<file path="src/rtl/regfile_scoreboard_pkg.sv">
// Shared register-index types and constants for the register file and its
// pending-write scoreboard.
package regfile_scoreboard_pkg;

  localparam int REG_IDX_W = 5;

  typedef logic [REG_IDX_W-1:0] reg_idx_t;

  localparam reg_idx_t ZERO_REG = 5'd0;

endpackage

</file>
<file path="src/rtl/regfile_scoreboard_sb_counter.sv">
// Per-register pending-write counter: saturating up/down count with
// single-cycle overflow/underflow pulses when a step is refused.
module sb_counter #(
  parameter int CNT_W = 2
) (
  input  logic             clk,
  input  logic             rst,
  input  logic             inc,
  input  logic             dec,
  output logic [CNT_W-1:0] cnt,
  output logic             ovf,
  output logic             udf
);

  localparam logic [CNT_W-1:0] CNT_MAX  = {CNT_W{1'b1}};
  localparam logic [CNT_W-1:0] CNT_ZERO = {CNT_W{1'b0}};
  localparam logic [CNT_W-1:0] CNT_ONE  = CNT_W'(1);

  logic [CNT_W-1:0] cnt_d;
  logic [CNT_W-1:0] cnt_q;

  // Simultaneous inc and dec cancel, so neither pulse fires in that case.
  always_comb begin
    cnt_d = cnt_q;
    ovf   = 1'b0;
    udf   = 1'b0;
    case ({inc, dec})
      2'b10: begin
        if (cnt_q == CNT_MAX) begin
          ovf = 1'b1;
        end else begin
          cnt_d = cnt_q + CNT_ONE;
        end
      end
      2'b01: begin
        if (cnt_q == CNT_ZERO) begin
          udf = 1'b1;
        end else begin
          cnt_d = cnt_q - CNT_ONE;
        end
      end
      default: cnt_d = cnt_q;
    endcase
  end

  always_ff @(posedge clk or posedge rst) begin
    if (rst) begin
      cnt_q <= CNT_ZERO;
    end else begin
      cnt_q <= cnt_d;
    end
  end

  assign cnt = cnt_q;

endmodule

</file>
<file path="src/rtl/regfile_scoreboard.sv">
// Register file with write-back port and pending-write scoreboard.
// Define REGFILE_BYPASS_EN for same-cycle write-back to read forwarding.
module regfile_scoreboard
  import regfile_scoreboard_pkg::*;
#(
  parameter int DATA_W = 32,
  parameter int NREG   = 32,
  parameter int CNT_W  = 2
) (
  input  logic              clk,
  input  logic              rst,
  input  logic [4:0]        rs1_addr,
  input  logic [4:0]        rs2_addr,
  input  logic              rs1_en,
  input  logic              rs2_en,
  output logic [DATA_W-1:0] rs1_data,
  output logic [DATA_W-1:0] rs2_data,
  input  logic              issue_valid,
  input  logic              issue_regWrite,
  input  logic [4:0]        issue_rd,
  output logic              stall,
  input  logic              wb_regWrite,
  input  logic [4:0]        wb_rd,
  input  logic [DATA_W-1:0] wb_data,
  output logic              sb_overflow,
  output logic              sb_underflow
);

  localparam logic [CNT_W-1:0] CNT_ZERO = {CNT_W{1'b0}};

  logic [DATA_W-1:0] regs_q [NREG];
  logic [DATA_W-1:0] regs_d [NREG];
  logic [CNT_W-1:0]  pend   [NREG];
  logic [NREG-1:0]   ovf_vec;
  logic [NREG-1:0]   udf_vec;
  logic              iss;
  logic              ret;
  logic              hazard1;
  logic              hazard2;
  logic              sb_overflow_d;
  logic              sb_overflow_q;
  logic              sb_underflow_d;
  logic              sb_underflow_q;

  // Issue is gated by stall, which never depends on the issue inputs.
  assign ret = wb_regWrite && (wb_rd != ZERO_REG);
  assign iss = issue_valid && issue_regWrite && (issue_rd != ZERO_REG) && !stall;

  always_comb begin
    regs_d = regs_q;
    if (ret) begin
      regs_d[wb_rd] = wb_data;
    end else begin
      regs_d[ZERO_REG] = '0;
    end
  end

  always_ff @(posedge clk or posedge rst) begin
    if (rst) begin
      for (int i = 0; i < NREG; i++) begin
        regs_q[i] <= '0;
      end
    end else begin
      regs_q <= regs_d;
    end
  end

  assign pend[0]    = CNT_ZERO;
  assign ovf_vec[0] = 1'b0;
  assign udf_vec[0] = 1'b0;

  for (genvar i = 1; i < NREG; i++) begin : g_cnt
    sb_counter #(
      .CNT_W(CNT_W)
    ) u_cnt (
      .clk (clk),
      .rst (rst),
      .inc (iss && (issue_rd == reg_idx_t'(i))),
      .dec (ret && (wb_rd == reg_idx_t'(i))),
      .cnt (pend[i]),
      .ovf (ovf_vec[i]),
      .udf (udf_vec[i])
    );
  end

`ifdef REGFILE_BYPASS_EN
  localparam logic [CNT_W-1:0] CNT_ONE = CNT_W'(1);

  logic byp1;
  logic byp2;

  // The last outstanding producer retiring this cycle resolves the hazard.
  assign byp1     = ret && (wb_rd == rs1_addr);
  assign byp2     = ret && (wb_rd == rs2_addr);
  assign rs1_data = byp1 ? wb_data : regs_q[rs1_addr];
  assign rs2_data = byp2 ? wb_data : regs_q[rs2_addr];
  assign hazard1  = rs1_en && (rs1_addr != ZERO_REG) && (pend[rs1_addr] != CNT_ZERO)
                    && !(byp1 && (pend[rs1_addr] == CNT_ONE));
  assign hazard2  = rs2_en && (rs2_addr != ZERO_REG) && (pend[rs2_addr] != CNT_ZERO)
                    && !(byp2 && (pend[rs2_addr] == CNT_ONE));
`else
  assign rs1_data = regs_q[rs1_addr];
  assign rs2_data = regs_q[rs2_addr];
  assign hazard1  = rs1_en && (rs1_addr != ZERO_REG) && (pend[rs1_addr] != CNT_ZERO);
  assign hazard2  = rs2_en && (rs2_addr != ZERO_REG) && (pend[rs2_addr] != CNT_ZERO);
`endif

  assign stall = hazard1 | hazard2;

  always_comb begin
    sb_overflow_d  = sb_overflow_q  | (|ovf_vec);
    sb_underflow_d = sb_underflow_q | (|udf_vec);
  end

  always_ff @(posedge clk or posedge rst) begin
    if (rst) begin
      sb_overflow_q  <= 1'b0;
      sb_underflow_q <= 1'b0;
    end else begin
      sb_overflow_q  <= sb_overflow_d;
      sb_underflow_q <= sb_underflow_d;
    end
  end

  assign sb_overflow  = sb_overflow_q;
  assign sb_underflow = sb_underflow_q;

endmodule

</file>
<file path="config.mk">
export PLATFORM = ihp-sg13g2
export DESIGN_NAME = regfile_scoreboard
export DESIGN_NICKNAME = d
export VERILOG_FILES = /design/src/rtl/regfile_scoreboard_pkg.sv /design/src/rtl/regfile_scoreboard_sb_counter.sv /design/src/rtl/regfile_scoreboard.sv
export SDC_FILE = /design/constraint.sdc
export NUM_CORES = 2
export LEC_CHECK = 0
export ABC_AREA = 1
export BUFFER_PORTS_ARGS = -buffer_cell sg13g2_buf_2
export CAP_MARGIN = 20
export CORE_AREA = 25 25 453 456
export DETAILED_ROUTE_END_ITERATION = 10
export DIE_AREA = 0 0 478 481
export GPL_TIMING_DRIVEN = 1
export MAX_ROUTING_LAYER = Metal4
export PLACE_DENSITY = 0.78
export RECOVER_POWER = 100
export SKIP_LAST_GASP = 1
export SYNTH_ARGS = -nofsm -noshare
export SYNTH_HDL_FRONTEND = slang
export SYNTH_SLANG_ARGS = --single-unit
export TNS_END_PERCENT = 30
</file>
<file path="constraint.sdc">
create_clock -name clk -period 21.1 [get_ports clk]
set_input_delay 2.11 -clock clk [delete_from_list [all_inputs] [get_ports clk]]
set_output_delay 2.11 -clock clk [all_outputs]
set_load 0.01 [all_outputs]
</file>
==> flow_summary.ini <==
[clocking]
cts-htree-levels = 5
insertion_delay_ns = 0.42
post-cts-setup-buffer-count = 0
cts_inserted_buffers = 181
cts-resized-gates = 0
cts.reportedPaths.clkPinSlew_ns = 0.02
root_buffer = buf_16
numClockSinks = 1056
ctsLongestPathBuffers = 4
post_cts_hold_buffers = 0
clock_tree_from_tritoncts = done

[power_and_ir_drop]
finalPower_mw = 5.99
share_seq_of_total_power_pct = 57.2
p_sw_mw = 1.26
combinationalPowerShare_pct = 10.8
clock_power_share_pct = 32.0
power.density_cell_area_nw_per_um2 = 52.9
power.static_leakage_nw = 5040
power_switching_share_pct = 21.1
power_report.internal_total_mw = 4.72
ir_drop_mv = 1.35

[timing]
slew_headroom_pct = 47.1
fin_crit_sh_pct = 34.7
max_fanout_violation_count = 1
worst_slack_setup_final_ns = 13.78
hold_violations = 0
period_needed_ns = 7.32
finalHoldWorstSlack_ns = 0.286
fmax_mhz = 137
fin_tns_setup_ns = 0
maxSlewViolCount = 0
grt_setup_unrepaired = no
final-setup-viol-count = 0
worst_pin_slew_ns = 1.33
final.setup_skew_ns = 0.00954

[floorplan]
core_region_area_um2 = 182000
std_cell_rows = 113
die-area_um2 = 230000
well_tap_count = 0
die_width_um = 478
io-pin-count = 126
initial_utilization_pct = 55.9
die-height_um = 481

[global_routing]
wire_length_of_the_first_global_routing_pass_um = 426000
grt_pass1_vias = 53800
groute.usage.overall_pct = 21.9
grt_max_degree = 17
antenna_violations_before_repair = 1
gr-total-overflow = 0

[cells_and_area]
fin_nets = 7413
seq_area_um2 = 51700
layout-drive-gt1-share_pct = 4.35
multiInputGateArea_um2 = 43000
final_cell_area_um2 = 113000
layout.cells.most_common_list = 1470 x nand2_1, 1123 x o21ai_1, 1117 x buf_1, 1056 x dfrbpq_1, 684 x a22oi_1
area_overhead_of_the_layout_relative_to_synthesis_pct = 11.0
final_common_cell = nand2_1
number_of_filler_instances_in_the_final_layout = 9119

[critical_path]
critical_path_required_ns = 18.99
timing.critical_path.arrival_ns = 5.21
critical_path_fanout_max = 8
start_kind = input port
worst_setup_path_end_kind = primary output
worst-setup-path-type = input port to primary output

[synthesis]
synthTopCellsByArea = dfrbpq_1 51%, nand2_1 10%, o21ai_1 10%, a22oi_1 7.3%, buf_1 4.3%
syn_inst_count = 6670
netlist.top_cell.by_area = dfrbpq_1
seq_area_frac_synth_pct = 50.7
post_synth.cell_area_avg_um2 = 15.3
synth_largest_type_area_fraction_pct = 50.7
synth-seq-cells = 1056
syn_nets = 6729
syn-cell-area_um2 = 102000
yosys_warnings = 1
netlist-cell-type-count = 36

[routing]
first_iter_violations = 6857
via_count = 58300
post_drt_wl_per_cell_um = 39.9
ant_nets = 0
first_pass_iters = 6
finalWirelength_um = 294000
post-route-drc-count = 0
drt-vias-per-instance = 7.92

[outcome]
violations = max-fanout violations
status = finished with violations

[placed_design]
dp_worst_setup_slack_ns = 13.96
hpwlAfterDp_um = 221000
io_buffers = 125
detailed_place.area_um2 = 105000
place.gp.congestion = 0.707

[flow_run]
max_cap_violations = 0

[min_path]
hold_class = flip-flop to flip-flop
[metrics by stage]
stage	utilization, %	instances
global route	62.0	7356
CTS	62.2	7356
detailed placement	57.6	7171
floorplan	-	6670
global placement	57.6	7171
finish	62.0	7357
[layer usage]
metal,vias up,GRT usage [%],wire [µm]
Metal5,-,-,0
Metal4,0,3.15,41500
Metal3,5128,24.8,130000
Metal2,27500,37.0,122000
Metal1,25700,-,-
[area by class of cell]
cell class                 count  area share, %
clock buffer                 185           7.42
multi-input combinational   4707           38.0
antenna                        1        0.00481
timing repair buffer        1177           7.65
sequential                  1056           45.7
inverter                     231           1.18
[synth_stat cells, drive strengths merged]
| library cell | n |
|---|---|
| and2 | 10 |
| nand4 | 53 |
| a221oi | 115 |
| nand2b | 30 |
| nor2b | 50 |
| nand3 | 242 |
| o21ai | 1123 |
| or2 | 1 |
| nand2 | 1488 |
| mux2 | 73 |
| inv | 231 |
| nor3 | 63 |
| xnor2 | 17 |
| nand3b | 14 |
| and3 | 3 |
| nor4 | 38 |
| nor2 | 215 |
| buf | 676 |
| a22oi | 684 |
| a21o | 73 |
| dfrbpq | 1056 |
| a21oi | 401 |
| xor2 | 14 |
[final timing paths]
kind	start	depth (start not counted)	end	slack, ns
min reg2reg	g_cnt[17].u_cnt.cnt[0]$_DFFE_PP0P_	1	g_cnt[17].u_cnt.cnt[0]$_DFFE_PP0P_	0.29
min	g_cnt[17].u_cnt.cnt[0]$_DFFE_PP0P_	1	g_cnt[17].u_cnt.cnt[0]$_DFFE_PP0P_	0.29
max reg2reg	g_cnt[17].u_cnt.cnt[0]$_DFFE_PP0P_	19	sb_overflow$_DFF_PP0_	18.42
max in group asynchronous	rst	12	regs_q[250]$_DFFE_PP0P_	16.52
min in group asynchronous	rst	2	regs_q[548]$_DFFE_PP0P_	2.08
max	rs1_addr[3]	10	rs1_data[19]	13.78
[state kept, by name, summed over array words and instances (netlist names)]
name	cells
g_cnt.u_cnt.cnt	62
sb_underflow	1
sb_overflow	1
regs_q	992
[cell families (layout without fill, tap and decap cells)]
kind of cell / count (synthesis) / after routing / share of synthesized area [%]
compound gates: 2396 / 2396 / 23.4
simple gates: 2207 / 2207 / 17.2
flops: 1056 / 1056 / 50.7
buf+inv: 907 / 1593 / 6.91
mux: 73 / 73 / 1.30
xor+xnor: 31 / 31 / 0.441
other cells: 0 / 1 / 0
[power groups by stage]
| stage | Sequential (mW) | Clock, mW | Combinational (mW) |
|---|---|---|---|
| 6_report | 3.42 | 1.92 | 0.647 |
| 5_1_grt | 3.45 | 1.97 | 0.707 |
| 4_1_cts | 3.41 | 1.90 | 0.633 |
| 3_5_place_dp | 3.43 | 0 | 0.626 |
| 3_3_place_gp | 3.42 | 0 | 0.598 |
| 2_1_floorplan | 3.55 | 0 | 0.445 |
[worst max-delay path, stage by stage]
cell and delay (ns):
buf_1 0.20, buf_1 0.23, buf_1 0.24, nor2_1 1.04
inv_1 0.49, buf_1 0.38, a21oi_1 0.16, o21ai_1 0.09
nand4_1 0.13, buf_1 0.13
No activity file was read; power rests on OpenSTA's default activity.
